===== config.mk =====
export PLATFORM = ihp-sg13g2
export DESIGN_NAME = bus_cycle_scheduler
export DESIGN_NICKNAME = d
export VERILOG_FILES = /design/src/rtl/bus_cycle_scheduler.sv
export SDC_FILE = /design/constraint.sdc
export NUM_CORES = 1
export LEC_CHECK = 0
export BUFFER_PORTS_ARGS = -buffer_cell sg13g2_buf_2
export CORE_AREA = 24 24 87 90
export DETAILED_ROUTE_END_ITERATION = 8
export DIE_AREA = 0 0 111 114
export PLACE_DENSITY = 0.48
export SLEW_MARGIN = 20
export SYNTH_ARGS = -nofsm -noshare
export SYNTH_HDL_FRONTEND = slang
export SYNTH_SLANG_ARGS = --single-unit

===== constraint.sdc =====
create_clock -name CLK -period 1.1 [get_ports CLK]
set_input_delay 0 -clock CLK [delete_from_list [all_inputs] [get_ports CLK]]
set_output_delay 0 -clock CLK [all_outputs]
set_load 0.005 [all_outputs]

===== src/rtl/bus_cycle_scheduler.sv =====
// bus_cycle_scheduler: 8088 minimum-mode bus cycle arbiter and T-state sequencer (HOLD/HOLDA via BUS_HOLD_EN)
module bus_cycle_scheduler #(
  parameter int MAX_WAIT = 0
) (
  input  logic       CLK,
  input  logic       RESET_n,
  input  logic       READY,
  input  logic       HOLD,
  input  logic       pf_req,
  input  logic       suspend,
  input  logic       flush,
  input  logic       ind_req,
  input  logic       ind_io,
  input  logic       ind_wr,
  input  logic       ind_word,
  output logic [2:0] t_state,
  output logic       cyc_ind,
  output logic       byte_hi,
  output logic       ALE,
  output logic       RD_n,
  output logic       WR_n,
  output logic       DEN_n,
  output logic       DTR,
  output logic       IOM,
  output logic       pf_strobe,
  output logic       ind_done,
  output logic       bus_timeout,
  output logic       HOLDA
);
  typedef enum logic [2:0] {TI = 3'd0, T1, T2, T3, TW, T4, TH} state_t;
  state_t state, nxt, arb;
  logic ind_q, io_q, wr_q, word_q, disc, to_q, hold_req;
  logic active, strobe, word_cont, ind_win, pf_win, limit, forced, grant;
  logic [15:0] wcnt;
`ifdef BUS_HOLD_EN
  assign hold_req = HOLD;
  assign HOLDA = state == TH;
`else
  logic unused_hold;
  assign unused_hold = HOLD;
  assign hold_req = 1'b0;
  assign HOLDA = 1'b0;
`endif
  always_comb begin
    active = state inside {T1, T2, T3, TW, T4};
    strobe = state inside {T2, T3, TW};
    ind_done = state == T4 && ind_q && (!word_q || byte_hi);
    pf_strobe = state == T4 && !ind_q && !disc && !flush;
    bus_timeout = state == T4 && to_q;
    word_cont = state == T4 && ind_q && word_q && !byte_hi;
    // the EU still holds ind_req during the T4 that completes it
    ind_win = ind_req && !ind_done;
    pf_win = pf_req && !suspend;
    arb = hold_req ? TH : (ind_win || pf_win) ? T1 : TI;
    limit = MAX_WAIT > 0 && state == TW && int'(wcnt) + 1 >= MAX_WAIT;
    forced = limit && !READY;
    nxt = state == TI ? arb :
          state == T1 ? T2 :
          state == T2 ? T3 :
          (state == T3 || state == TW) ? ((READY || limit) ? T4 : TW) :
          state == T4 ? (word_cont ? T1 : arb) :
          (state == TH && hold_req) ? TH : TI;
    grant = nxt == T1 && !word_cont;
    t_state = state;
    ALE = state == T1;
    DEN_n = !strobe;
    RD_n = !(strobe && !wr_q);
    WR_n = !(strobe && wr_q);
    DTR = active && wr_q;
    IOM = active && io_q;
    cyc_ind = active && ind_q;
  end
  always_ff @(posedge CLK or negedge RESET_n) begin
    if (!RESET_n) begin
      state <= TI;
      ind_q <= 1'b0;
      io_q <= 1'b0;
      wr_q <= 1'b0;
      word_q <= 1'b0;
      byte_hi <= 1'b0;
      disc <= 1'b0;
      to_q <= 1'b0;
      wcnt <= '0;
    end else begin
      state <= nxt;
      if (grant) begin
        ind_q <= ind_win;
        io_q <= ind_win && ind_io;
        wr_q <= ind_win && ind_wr;
        word_q <= ind_win && ind_word;
      end
      byte_hi <= word_cont ? 1'b1 : ind_done ? 1'b0 : byte_hi;
      disc <= state == T4 ? 1'b0 : (flush && active && !ind_q) ? 1'b1 : disc;
      wcnt <= state == T3 ? '0 : state == TW ? wcnt + 16'd1 : wcnt;
      to_q <= forced;
    end
  end
endmodule

==> run summary, run 1 <==
The run finished with clean final reports. After detailed placement, the total cell area comes to 1340 µm². The proportion of synthesized chip area in sequential cells is 0.404, and the length of the first detailed-routing pass in iterations is 4. In the final routing, the length of wire on Metal2 measures 1.53 mm.

Wire segments on Metal3 add up to 1.19 mm in the final route. The peak per-stage delay on the critical path is 0.26 ns. The y dimension of the die works out to 114 µm.

The global-route track usage on Metal3 is 0.0483, and the number of placement rows is 16. The area overhead of the layout relative to synthesis came out at 26.2%. For the global routing usage summed across all routing layers, the log shows 0.0315. On the critical path the largest part of the delay comes from flip-flops.

The worst-case reg-to-reg path depth came out at 5. The worst setup path is captured at a register. The worst hold path was traced through 3 stages.

The logs give 566 µm² for the area of the multi-input gates and 0 for the final-report setup violation count. The cell area that synthesis handed to floorplanning was 1090 µm². Pin placement for this block handled 26 I/O pins. The tools report the number of levels the H-tree was split into as 1.

Summing all flip-flop and latch instances after layout gives 441 µm². Among all stages on the critical path, the largest delay is contributed by sg13g2_dfrbpq_1. The final layout contains routed wiring with a total length of 2.74 mm. Entering global routing, the biggest net connects 9 pins. The tools report the half-perimeter wire length after placement as 2.24 mm.

For the finished layout, the period the worst path requires is 0.970 ns. The tools report the area of the core region as 3800 µm². At the worst endpoint, the arrival time is 1.01 ns.

Most congested layer reported by global routing: Metal2. The class of the most critical setup path was reg2reg. By count the netlist is led by sg13g2_a21oi_1, sg13g2_dfrbpq_1, sg13g2_inv_1, sg13g2_o21ai_1. The overall die area came out at 12700 µm². The total negative slack for setup checks is 0 ns, and the worst-case clock buffer depth is 2. In this run, post-CTS hold repair placed 0 buffers. The repair_antennas step left the layout with diodes totalling 0. Between clock sinks in the finished design, the worst skew comes to 0.00320 ns.

The signal on the critical path passes through nand3b_1, o21ai_1, buf_2, mux2_1, a21oi_1. Metal4 track demand over resource: 0. After synthesis, the cell types taking the most area are sg13g2_dfrbpq_1, sg13g2_a21oi_1, sg13g2_a21o_1. Synthesis warning total: 1. The average cell area after synthesis works out to 13.8 µm².

Post-layout utilization of the core: 0.363. The average wire per cell in the routed design was 24.4 µm. The tools report the launch instance of the worst register-to-register path as t_state[2]$_DFF_PN0_. Max capacitance violation total: 0. The number of max-fanout violations in the final report was 0; the insertion delay of the later-clocked pin in the worst-skew pair was 0.16 ns.

At the pin with the least slew margin, the transition time is 0.182 ns. The total power density per cell area came out at 1170 nW/µm². TritonCTS built the clock tree.

Setup repair after global routing left no endpoint under its margin. Root cell of the clock tree: sg13g2_buf_2. The initial standard-cell utilization of the core was 0.287. In this run the remaining antenna-violating nets after routing total 0. IR analysis of the VDD net gives a maximum drop of 5.27 mV. For the Metal2 usage in global routing, the log shows 0.0821. For the distinct cell type count after synthesis, the log shows 23. The net count of the finished layout is 124. The top-area cell type share of the netlist area came out at 0.404.

The worst hold path terminates at word_q$_DFFE_PN0P_. For the worst hold slack, the log shows 0.0230 ns. For the initial antenna violation count, the log shows 0. With fillers left out, the area of the finished cells amounts to 1380 µm².

The logs give 4.28 mm for the global-route wire length before repair and 0 for the number of tap instances. For flop-to-flop paths, the worst setup slack is 0.13 ns. After technology mapping, the gate count stands at 79. The maximum fanout encountered on the critical timing path is 7, and the post-CTS clock slew at the launch and capture registers of the worst setup and hold paths is 0.07 ns. The most used flip-flop cell after synthesis is sg13g2_dfrbpq_1. In the detailed route, the total length drawn on Metal4 is 12 µm. The CTS buffer count came out at 3. The layout has 277 filler cells.

The startpoint identified for the worst hold timing path is ind_word. Counting flops and latches in the post-synthesis netlist gives 9. Of all cell types, the one taking the most synthesized area is sg13g2_dfrbpq_1. The starting DRC count in detailed routing was 43; the upper clock frequency limit was 1030 MHz. For the number of global-route vias before repair, the log shows 640. The clock net in this run drives a total of 9 sinks.

The number of endpoints with negative hold slack in the final report was 0. The post-route clock period utilization came out at 0.882. In this run the critical register-to-register path is captured at wr_q$_DFFE_PN0P_. Worst-case headroom to the max-slew limit: 0.927. In this run the worst hold path is classified as in2reg. In the routed design, unresolved DRC markers number 0.

The leakage power total was 153 nW. Among all cell types in the netlist, the one instantiated most often is sg13g2_a21oi_1. STA classifies the critical path startpoint as a register. Data on the critical path is required at its endpoint by 1.14 ns.

The remaining global-route overflow is 0, and the final estimated routing congestion in global placement is 0.500. Summing over every cut layer, the via total after detailed routing is 603. The via density per instance was 5.38; the die width was 111 µm.

During placement, the flow inserted port buffers numbering 22. The max-slew violation total from the final report was 0. The count of buffering cells on the critical path with inverters included works out to 1. The share of layout cells above drive strength 1 is 0.259.
## state kept, by name, indices dropped and copies added (netlist names)
| signal | flops |
|---|---|
| byte_hi | 1 |
| disc | 1 |
| ind_q | 1 |
| io_q | 1 |
| t_state | 3 |
| word_q | 1 |
| wr_q | 1 |
## worst min-delay path, delay by kind of cell
family	cells	cell delay (ns)
AOI/OAI and AO/OA	2	0.09
buffers and inverters	1	0.06
## per-layer routing
metal / vias to the layer above / part of all wire
Metal1: 336 / -
Metal4: 0 / 0.0044
Metal2: 263 / 0.56
Metal5: - / 0
Metal3: 4 / 0.44
## cell families after synthesis
logic type | count (synthesis) | synth area share
other cells | 1 | 0.00664
flops | 9 | 0.404
buf+inv | 13 | 0.0731
mux | 3 | 0.0498
compound gates | 25 | 0.231
xor+xnor | 1 | 0.0133
simple gates | 27 | 0.223
## how the worst max path moves through the flow
stage	startpoint	end	slack, ns	cells after the start
6_report	t_state[2]$_DFF_PN0_	wr_q$_DFFE_PN0P_	0.13	5
3_3_place_gp	t_state[2]$_DFF_PN0_	word_q$_DFFE_PN0P_	0.12	4
4_1_cts	t_state[2]$_DFF_PN0_	word_q$_DFFE_PN0P_	0.08	4
2_1_floorplan	t_state[0]$_DFF_PN0_	io_q$_DFFE_PN0P_	0.10	4
3_5_place_dp	t_state[2]$_DFF_PN0_	wr_q$_DFFE_PN0P_	0.11	4
5_1_grt	t_state[1]$_DFF_PN0_	WR_n	0.01	6
## cells in the final DEF, fill, tap and decap left out
master / synthesis / final
sg13g2_inv_1: 9 / 10
sg13g2_nor3_1: 2 / 2
sg13g2_nand2b_1: 3 / 3
sg13g2_tielo: 1 / 2
sg13g2_nand2_1: 4 / 4
sg13g2_a21oi_1: 12 / 12
sg13g2_or3_1: 1 / 1
sg13g2_a221oi_1: 1 / 1
sg13g2_a21o_2: 0 / 1
sg13g2_or2_2: 1 / 1
sg13g2_buf_1: 3 / 8
sg13g2_nand3_1: 2 / 2
sg13g2_nor2_1: 5 / 5
sg13g2_and2_1: 3 / 3
sg13g2_o21ai_1: 6 / 6
sg13g2_nor4_1: 1 / 1
sg13g2_nor2b_1: 3 / 3
sg13g2_a21o_1: 5 / 4
sg13g2_mux2_1: 3 / 3
sg13g2_nand3b_1: 2 / 2
sg13g2_xnor2_1: 1 / 1
sg13g2_buf_2: 1 / 27
sg13g2_dfrbpq_1: 9 / 9
sg13g2_a22oi_1: 1 / 1
## metrics by stage
stage	std cells	setup slack, ns	total power [W]
floorplan	80	0.104	0.00116
global placement	107	0.117	0.00149
detailed placement	107	0.113	0.00149
CTS	111	0.0756	0.00163
global route	112	0.0114	0.00177
finish	112	0.130	0.00162
## area by class of cell
class,count,share of cell area
flip-flops and latches,9,0.320
clock buffers,3,0.0197
clock inverters,1,0.00395
inverters,9,0.0355
tie cells,2,0.0105
multi-input cells,56,0.411
repair buffers,32,0.200
## power by group
group	internal (W)	switching, W
logic	0.000364	0.000390
clock network	0.0000572	0.0000820
registers	0.000647	0.0000761
## timing repair
item | in CTS | in global routing
setup buffers | 0 | 1
endpoints found under the setup margin | 0 | 5
resized for setup | 0 | 1
Power figures use the tool's default switching activity.
==> inputs of run 2 (changes only) <==
==> constraint.sdc (replaced) <==
create_clock -name CLK -period 1.24 [get_ports CLK]
set_input_delay 0 -clock CLK [delete_from_list [all_inputs] [get_ports CLK]]
set_output_delay 0 -clock CLK [all_outputs]
set_load 0.005 [all_outputs]
==> run 2 against run 1 <==
Sequential share of layout area grew 0.47 points. Cell area decreased by 1.4%. Worst hold slack better by 0.0055 ns. Worst setup slack improved by 0.052 ns. Clock skew down 0.00067 ns. Critical path depth grew 1. Utilization shrank 0.52 points. Routed wire length fell by 0.80%. Critical path type is now reg2out. Critical endpoint is now RD_n. Highest routed layer unchanged.
==> run summary, run 2 (synthesis results as in run 1) <==
The peak per-stage delay on the critical path is 0.23 ns (was 0.26 ns), and the number of cells after detailed placement is 106 (was 107). The net count reported at finish was 122 (was 124); the post-route clock period utilization was 0.853. The worst-case reg-to-reg path depth is 4 (was 5). The remaining global-route overflow is 0 (unchanged), and the transition time at the pin with the least slew margin is 0.238 ns (was 0.182 ns). The run gives 16 (unchanged) as the number of placement rows. The run gives 3 (unchanged) as the CTS buffer count.

The kind of capture point of the worst setup path was an output port (was a register). The count of buffering cells on the critical path with inverters included works out to 3 (was 1). The run finished with clean final reports. The number of gates resized after CTS came out at 0 (unchanged).

The half-perimeter wire length after placement is 2.26 mm (was 2.24 mm). The class of the most critical setup path is reg2out (was reg2reg). Maximum fanout encountered on the critical timing path: 6 (was 7). The number of levels the H-tree was split into is 1 (unchanged), and the post-layout instance count excluding filler cells is 110 (was 112).

Series of cell instances along the critical path: buf_1, buf_1, nor2_1, a21o_1, nand2b_1, buf_2 (was nand3b_1, o21ai_1, buf_2, mux2_1, a21oi_1). The critical register-to-register path endpoint was wr_q$_DFFE_PN0P_ (unchanged). The initial antenna violation count was 0 (unchanged). The via density per instance is 5.86 (was 5.38), and the number of max-fanout violations in the final report is 0 (unchanged). The wire length on Metal4 is 38 µm (was 12 µm).

The insertion delay of the later-clocked pin in the worst-skew pair is 0.16 ns (about the same), and the required time of the critical path is 1.24 ns (was 1.14 ns). The post-layout utilization of the core is 0.357 (was 0.363), and the Metal3 routed wirelength is 1.21 mm (was 1.19 mm). Share of layout cells above drive strength 1: 0.236 (was 0.259). The tools report the data arrival at the endpoint of the critical path as 1.06 ns (was 1.01 ns).

The length of the first detailed-routing pass in iterations is 4 (unchanged). The max capacitance violation total was 0 (unchanged). The run gives 44 (was 43) as the starting DRC count in detailed routing.

The clock period could shrink to 1.06 ns. The logs give 269 (was 277) for the count of fill cells added during filler insertion and 0 (unchanged) for the post-detailed-route count of antenna-violating nets. The die width is 111 µm (unchanged). Number of sinks driven by the clock tree: 9 (unchanged). The run gives 0.287 (unchanged) as the initial standard-cell utilization of the core. The peak supply drop is 3.20 mV (was 5.27 mV), and the worst-case headroom to the max-slew limit is 0.905 (was 0.927).

The most common cell after layout, fill and taps aside was sg13g2_buf_2 (unchanged). Setup repair after global routing left no endpoint under its margin. Leading cell types in the layout, fill and taps excluded: sg13g2_buf_2, sg13g2_a21oi_1, sg13g2_inv_1 (unchanged).

The y dimension of the die is 114 µm (unchanged). The cell at the slowest stage of the critical path is sg13g2_dfrbpq_1 (unchanged). The path length in cells of the critical path is 6 (was 5).

The max-slew violation total from the final report was 0 (unchanged); the final setup skew was 0.00253 ns (was 0.00320 ns). The run gives 663 (was 640) as the number of global-route vias before repair. The kind of start point of the critical path was a register (unchanged).

Cell occurring most often along the worst timing path: sg13g2_buf_1. The area overhead of the layout relative to synthesis was 24.4% (was 26.2%). The root cell of the clock tree is sg13g2_buf_2 (unchanged).

The global-route wire length before repair was 4.30 mm (was 4.28 mm); the total via count after detailed routing was 645 (was 603). The number of placed I/O pins is 26 (unchanged). The post-detailed-routing wire length was 2.71 mm (was 2.74 mm).

The area of all sequential standard cells came out at 441 µm² (unchanged). The count of port buffers added during placement was 22 (unchanged); the average wire per cell in the routed design was 24.7 µm (was 24.4 µm). Leakage power total: 155 nW (was 153 nW). For the hold-fix buffer count after cts, the log shows 0 (unchanged). The flip-flop count of the largest register after layout was 3 (unchanged).

The run gives 0 (unchanged) as the number of tap instances. The number of endpoints with negative hold slack in the final report is 0 (unchanged), and the total negative slack for setup checks is 0 ns (unchanged). The tools report the upper clock frequency limit as 945 MHz.

The worst hold path class was in2async (was in2reg). The tools report the launch instance of the worst register-to-register path as t_state[0]$_DFF_PN0_ (was t_state[2]$_DFF_PN0_). The final-report setup violation count was 0 (unchanged). The register-to-register setup slack was 0.21 ns (was 0.13 ns); the post-CTS clock slew at the launch and capture registers of the worst setup and hold paths was 0.06 ns (was 0.07 ns).

The total power density per cell area is 1040 nW/µm² (was 1170 nW/µm²), and the area of the core region is 3800 µm² (unchanged). The power after layout is 0.00141 W (was 0.00162 W), and the worst-case clock buffer depth is 2 (unchanged). For the global routing usage summed across all routing layers, the log shows 0.0319 (was 0.0315).

The overall die area came out at 12700 µm² (unchanged). Largest net degree at the start of global routing: 9 (unchanged). TritonCTS built the clock tree.

The area of the multi-input gates is 564 µm² (was 566 µm²), and the final estimated routing congestion in global placement is 0.500 (about the same). For the count of unresolved DRC violations after routing, the log shows 0 (unchanged). The number of inserted diodes came out at 0 (unchanged).

The kind of cell adding the most delay to the critical path was buffers and inverters (was flip-flops). For the post-CTS setup buffer count, the log shows 0 (unchanged). The tools report the routed length on Metal2 as 1.46 mm (was 1.53 mm).
run 2: cell count changes in the layout (fill, tap and decap cells not counted):
cell / before / now
sg13g2_a21o_2: 1 / 0
sg13g2_a21o_1: 4 / 5
sg13g2_buf_2: 27 / 25
run 2: per-stage QoR:
step           instance area, µm²  worst slack, ns  hold WS, ns
4_1_cts                      1360            0.163       0.0229
3_3_place_gp                 1330            0.245        0.168
5_1_grt                      1360           0.0639       0.0187
6_report                     1360            0.182       0.0285
3_5_place_dp                 1330            0.225        0.172
2_1_floorplan                1100            0.244       0.0305
run 2: routing by layer:
metal,share of wire,track usage,vias to the layer above
Metal5,0,0,-
Metal4,0.014,0,0
Metal3,0.45,0.0492,12
Metal2,0.54,0.0829,300
Metal1,-,-,333
run 2: cell type report:
type | instances | area share
Multi-Input combinational cell | 56 | 0.415
Sequential cell | 9 | 0.324
Timing Repair Buffer | 30 | 0.190
Tie cell | 2 | 0.0107
Clock buffer | 3 | 0.0200
Inverter | 9 | 0.0360
Clock inverter | 1 | 0.00401
run 2: power breakdown:
| group | internal [W] | total [W] | switching (W) |
|---|---|---|---|
| clock network | 0.0000507 | 0.000120 | 0.0000688 |
| logic | 0.000309 | 0.000649 | 0.000340 |
| registers | 0.000574 | 0.000645 | 0.0000704 |
| total | 0.000934 | 0.00141 | 0.000479 |
run 2: worst register-to-register path, stage by stage, from the launching register on:
cell and delay, ns:
sg13g2_dfrbpq_1 0.25, sg13g2_nand3b_1 0.13, sg13g2_o21ai_1 0.24, sg13g2_mux2_1 0.22, sg13g2_a21oi_1 0.08
run 2: worst max path at each step:
| stage | from | endpoint |
|---|---|---|
| floorplan | t_state[0]$_DFF_PN0_ | io_q$_DFFE_PN0P_ |
| global placement | t_state[0]$_DFF_PN0_ | word_q$_DFFE_PN0P_ |
| detailed placement | t_state[0]$_DFF_PN0_ | wr_q$_DFFE_PN0P_ |
| CTS | t_state[2]$_DFF_PN0_ | WR_n |
| global route | t_state[2]$_DFF_PN0_ | WR_n |
| finish | t_state[2]$_DFF_PN0_ | RD_n |
==> inputs of run 3 (changes only) <==
==> constraint.sdc (replaced) <==
create_clock -name CLK -period 1.27 [get_ports CLK]
set_input_delay 0 -clock CLK [delete_from_list [all_inputs] [get_ports CLK]]
set_output_delay 0 -clock CLK [all_outputs]
set_load 0.005 [all_outputs]
==> run 3 against run 2 <==
Cell area unchanged. Via count down 6.5%. First-iteration DRC count up 4.5%. Combinational power down 3.2%. Final cell count unchanged. Routed wire length down 1.1%. Sequential share of layout area unchanged. Worst hold slack worse by 0.0031 ns. Count of clock-buffer cells in the layout unchanged. Critical path type unchanged.
==> run summary, run 3 (synthesis results as in run 1) <==
Setup repair after global routing left no endpoint under its margin. The flip-flop count of the largest register after layout was 3 (unchanged); the Metal2 usage in global routing was 0.0856 (was 0.0829). The count of port buffers added during placement works out to 22 (unchanged). The length of the first detailed-routing pass in iterations is 4 (unchanged), and the max capacitance violation total is 0 (unchanged). Post-route clock period utilization: 0.836.

The total power density per cell area is 1010 nW/µm² (was 1040 nW/µm²), and the count of unresolved DRC violations after routing is 0 (unchanged). Wire length on Metal4: 35 µm (was 38 µm). The area overhead of the layout relative to synthesis works out to 24.4% (unchanged).

The hold-fix buffer count after cts was 0 (unchanged); the initial antenna violation count was 0 (unchanged). The post-place instance area was 1330 µm² (unchanged). The run gives 122 (unchanged) as the net count reported at finish. The class of the most critical setup path was reg2out (unchanged). The half-perimeter wire length after placement came out at 2.23 mm (was 2.26 mm).

The post-detailed-route count of antenna-violating nets was 0 (unchanged). The tools report the post-CTS setup buffer count as 0 (unchanged). The leakage power total came out at 155 nW (about the same). The run gives 3 (unchanged) as the CTS buffer count. Most common cell after layout, fill and taps aside: sg13g2_buf_2 (unchanged). The final setup skew came out at 0.00512 ns (was 0.00253 ns). The global routing usage summed across all routing layers was 0.0320 (was 0.0319). The final-report setup violation count is 0 (unchanged). Leading cell types in the layout, fill and taps excluded: sg13g2_buf_2, sg13g2_a21oi_1, sg13g2_inv_1 (unchanged).

The number of sinks driven by the clock tree came out at 9 (unchanged). The Metal3 routed wirelength is 1.15 mm (was 1.21 mm), and the number of tap instances is 0 (unchanged). Number of cells after detailed placement: 106 (unchanged).

The tools report the number of gates resized after CTS as 0 (unchanged). The required time of the critical path is 1.27 ns (was 1.24 ns). Transition time at the pin with the least slew margin: 0.227 ns (was 0.238 ns). Routed length on Metal2: 1.50 mm (was 1.46 mm). Subtracting the final worst setup slack from the clock period gives 1.06 ns. The run gives 0 ns (unchanged) as the total negative slack for setup checks.

The largest net degree at the start of global routing was 9 (unchanged). The total non-filler cell area in the finished layout is 1360 µm² (unchanged). The initial standard-cell utilization of the core is 0.287 (unchanged). The tools report the total via count after detailed routing as 603 (was 645). The kind of capture point of the worst setup path is an output port (unchanged). The tools report the insertion delay of the later-clocked pin in the worst-skew pair as 0.16 ns (about the same). The kind of start point of the critical path was a register (unchanged). For the number of inserted diodes, the log shows 0 (unchanged). The data arrival at the endpoint of the critical path came out at 1.06 ns (about the same). Worst hold path class: in2async (unchanged). Post-CTS clock slew at the launch and capture registers of the worst setup and hold paths: 0.06 ns (about the same).

The share of layout cells above drive strength 1 works out to 0.236 (unchanged). The maximum fanout encountered on the critical timing path is 6 (unchanged), and the post-layout instance count excluding filler cells is 110 (unchanged). The y dimension of the die is 114 µm (unchanged). The area of the core region was 3800 µm² (unchanged); the final estimated routing congestion in global placement was 0.500 (unchanged). Most congested layer reported by global routing: Metal2 (unchanged). Based on the critical path, the design can be clocked at up to 942 MHz.

The average wire per cell in the routed design was 24.4 µm (was 24.7 µm). The number of placement rows came out at 16 (unchanged). The via density per instance works out to 5.48 (was 5.86). The run finished with clean final reports. The starting DRC count in detailed routing was 46 (was 44); the overall die area was 12700 µm² (unchanged).

The logs give 2 (unchanged) for the worst-case clock buffer depth and 0 (unchanged) for the number of max-fanout violations in the final report. TritonCTS built the clock tree. Post-detailed-routing wire length: 2.68 mm (was 2.71 mm).

For the peak supply drop, the log shows 3.28 mV (was 3.20 mV). For the worst-case headroom to the max-slew limit, the log shows 0.910 (was 0.905). The root cell of the clock tree was sg13g2_buf_2 (unchanged). The tools report the number of global-route vias before repair as 663 (unchanged).

Remaining global-route overflow: 0 (unchanged). The die width is 111 µm (unchanged). The logs give 4.30 mm (unchanged) for the global-route wire length before repair and 26 (unchanged) for the number of placed I/O pins. The run gives 0 (unchanged) as the Metal4 track demand over resource. The logs give 1 (unchanged) for the number of levels the H-tree was split into and 0 (unchanged) for the max-slew violation total from the final report. For the number of endpoints with negative hold slack in the final report, the log shows 0 (unchanged).

Global-route track usage on Metal3: 0.0477 (was 0.0492).
==> run 3: where the power goes <==
group	internal, W	switching [W]
logic	0.000302	0.000326
registers	0.000561	0.0000698
clock network	0.0000495	0.0000672
total	0.000912	0.000463
==> run 3: per-stage QoR <==
step	power [W]	util	hold WS (ns)	setup WS [ns]
after global placement	0.00128	0.349	0.168	0.274
after global routing	0.00151	0.357	0.0121	0.0571
after detailed placement	0.00128	0.349	0.169	0.254
after floorplan	0.00100	-	0.0305	0.274
after CTS	0.00140	0.357	0.0205	0.178
final	0.00138	0.357	0.0255	0.208
==> run 3: layout make-up <==
type / instances / area, µm²
timing repair buffer: 30 / 258
clock inverter: 1 / 5.44
inverter: 9 / 49.0
clock buffer: 3 / 27.2
multi-input combinational: 56 / 564
fill: 270 / 2440
sequential: 9 / 441
tie: 2 / 14.5
==> run 3: final timing paths <==
| path | start | to | slack, ns | depth (start not counted) |
|---|---|---|---|---|
| max reg2reg | t_state[0]$_DFF_PN0_ | wr_q$_DFFE_PN0P_ | 0.24 | 4 |
| max | t_state[2]$_DFF_PN0_ | RD_n | 0.21 | 6 |
| max in group asynchronous | RESET_n | wr_q$_DFFE_PN0P_ | 1.00 | 2 |
| min | RESET_n | t_state[0]$_DFF_PN0_ | 0.03 | 1 |
| min reg2reg | word_q$_DFFE_PN0P_ | word_q$_DFFE_PN0P_ | 0.29 | 2 |
| min in group CLK | ind_word | word_q$_DFFE_PN0P_ | 0.03 | 3 |
==> run 3: layer usage <==
metal	vias up	part of all wire
Metal1	334	-
Metal2	266	0.56
Metal3	3	0.43
Metal4	0	0.013
Metal5	-	0
==> run 3: critical path, stage by stage, from the launching register on <==
cell	delay [ns]
sg13g2_dfrbpq_1	0.23
sg13g2_buf_1	0.12
sg13g2_buf_1	0.13
sg13g2_nor2_1	0.13
sg13g2_a21o_1	0.14
sg13g2_nand2b_1	0.07
sg13g2_buf_2	0.08
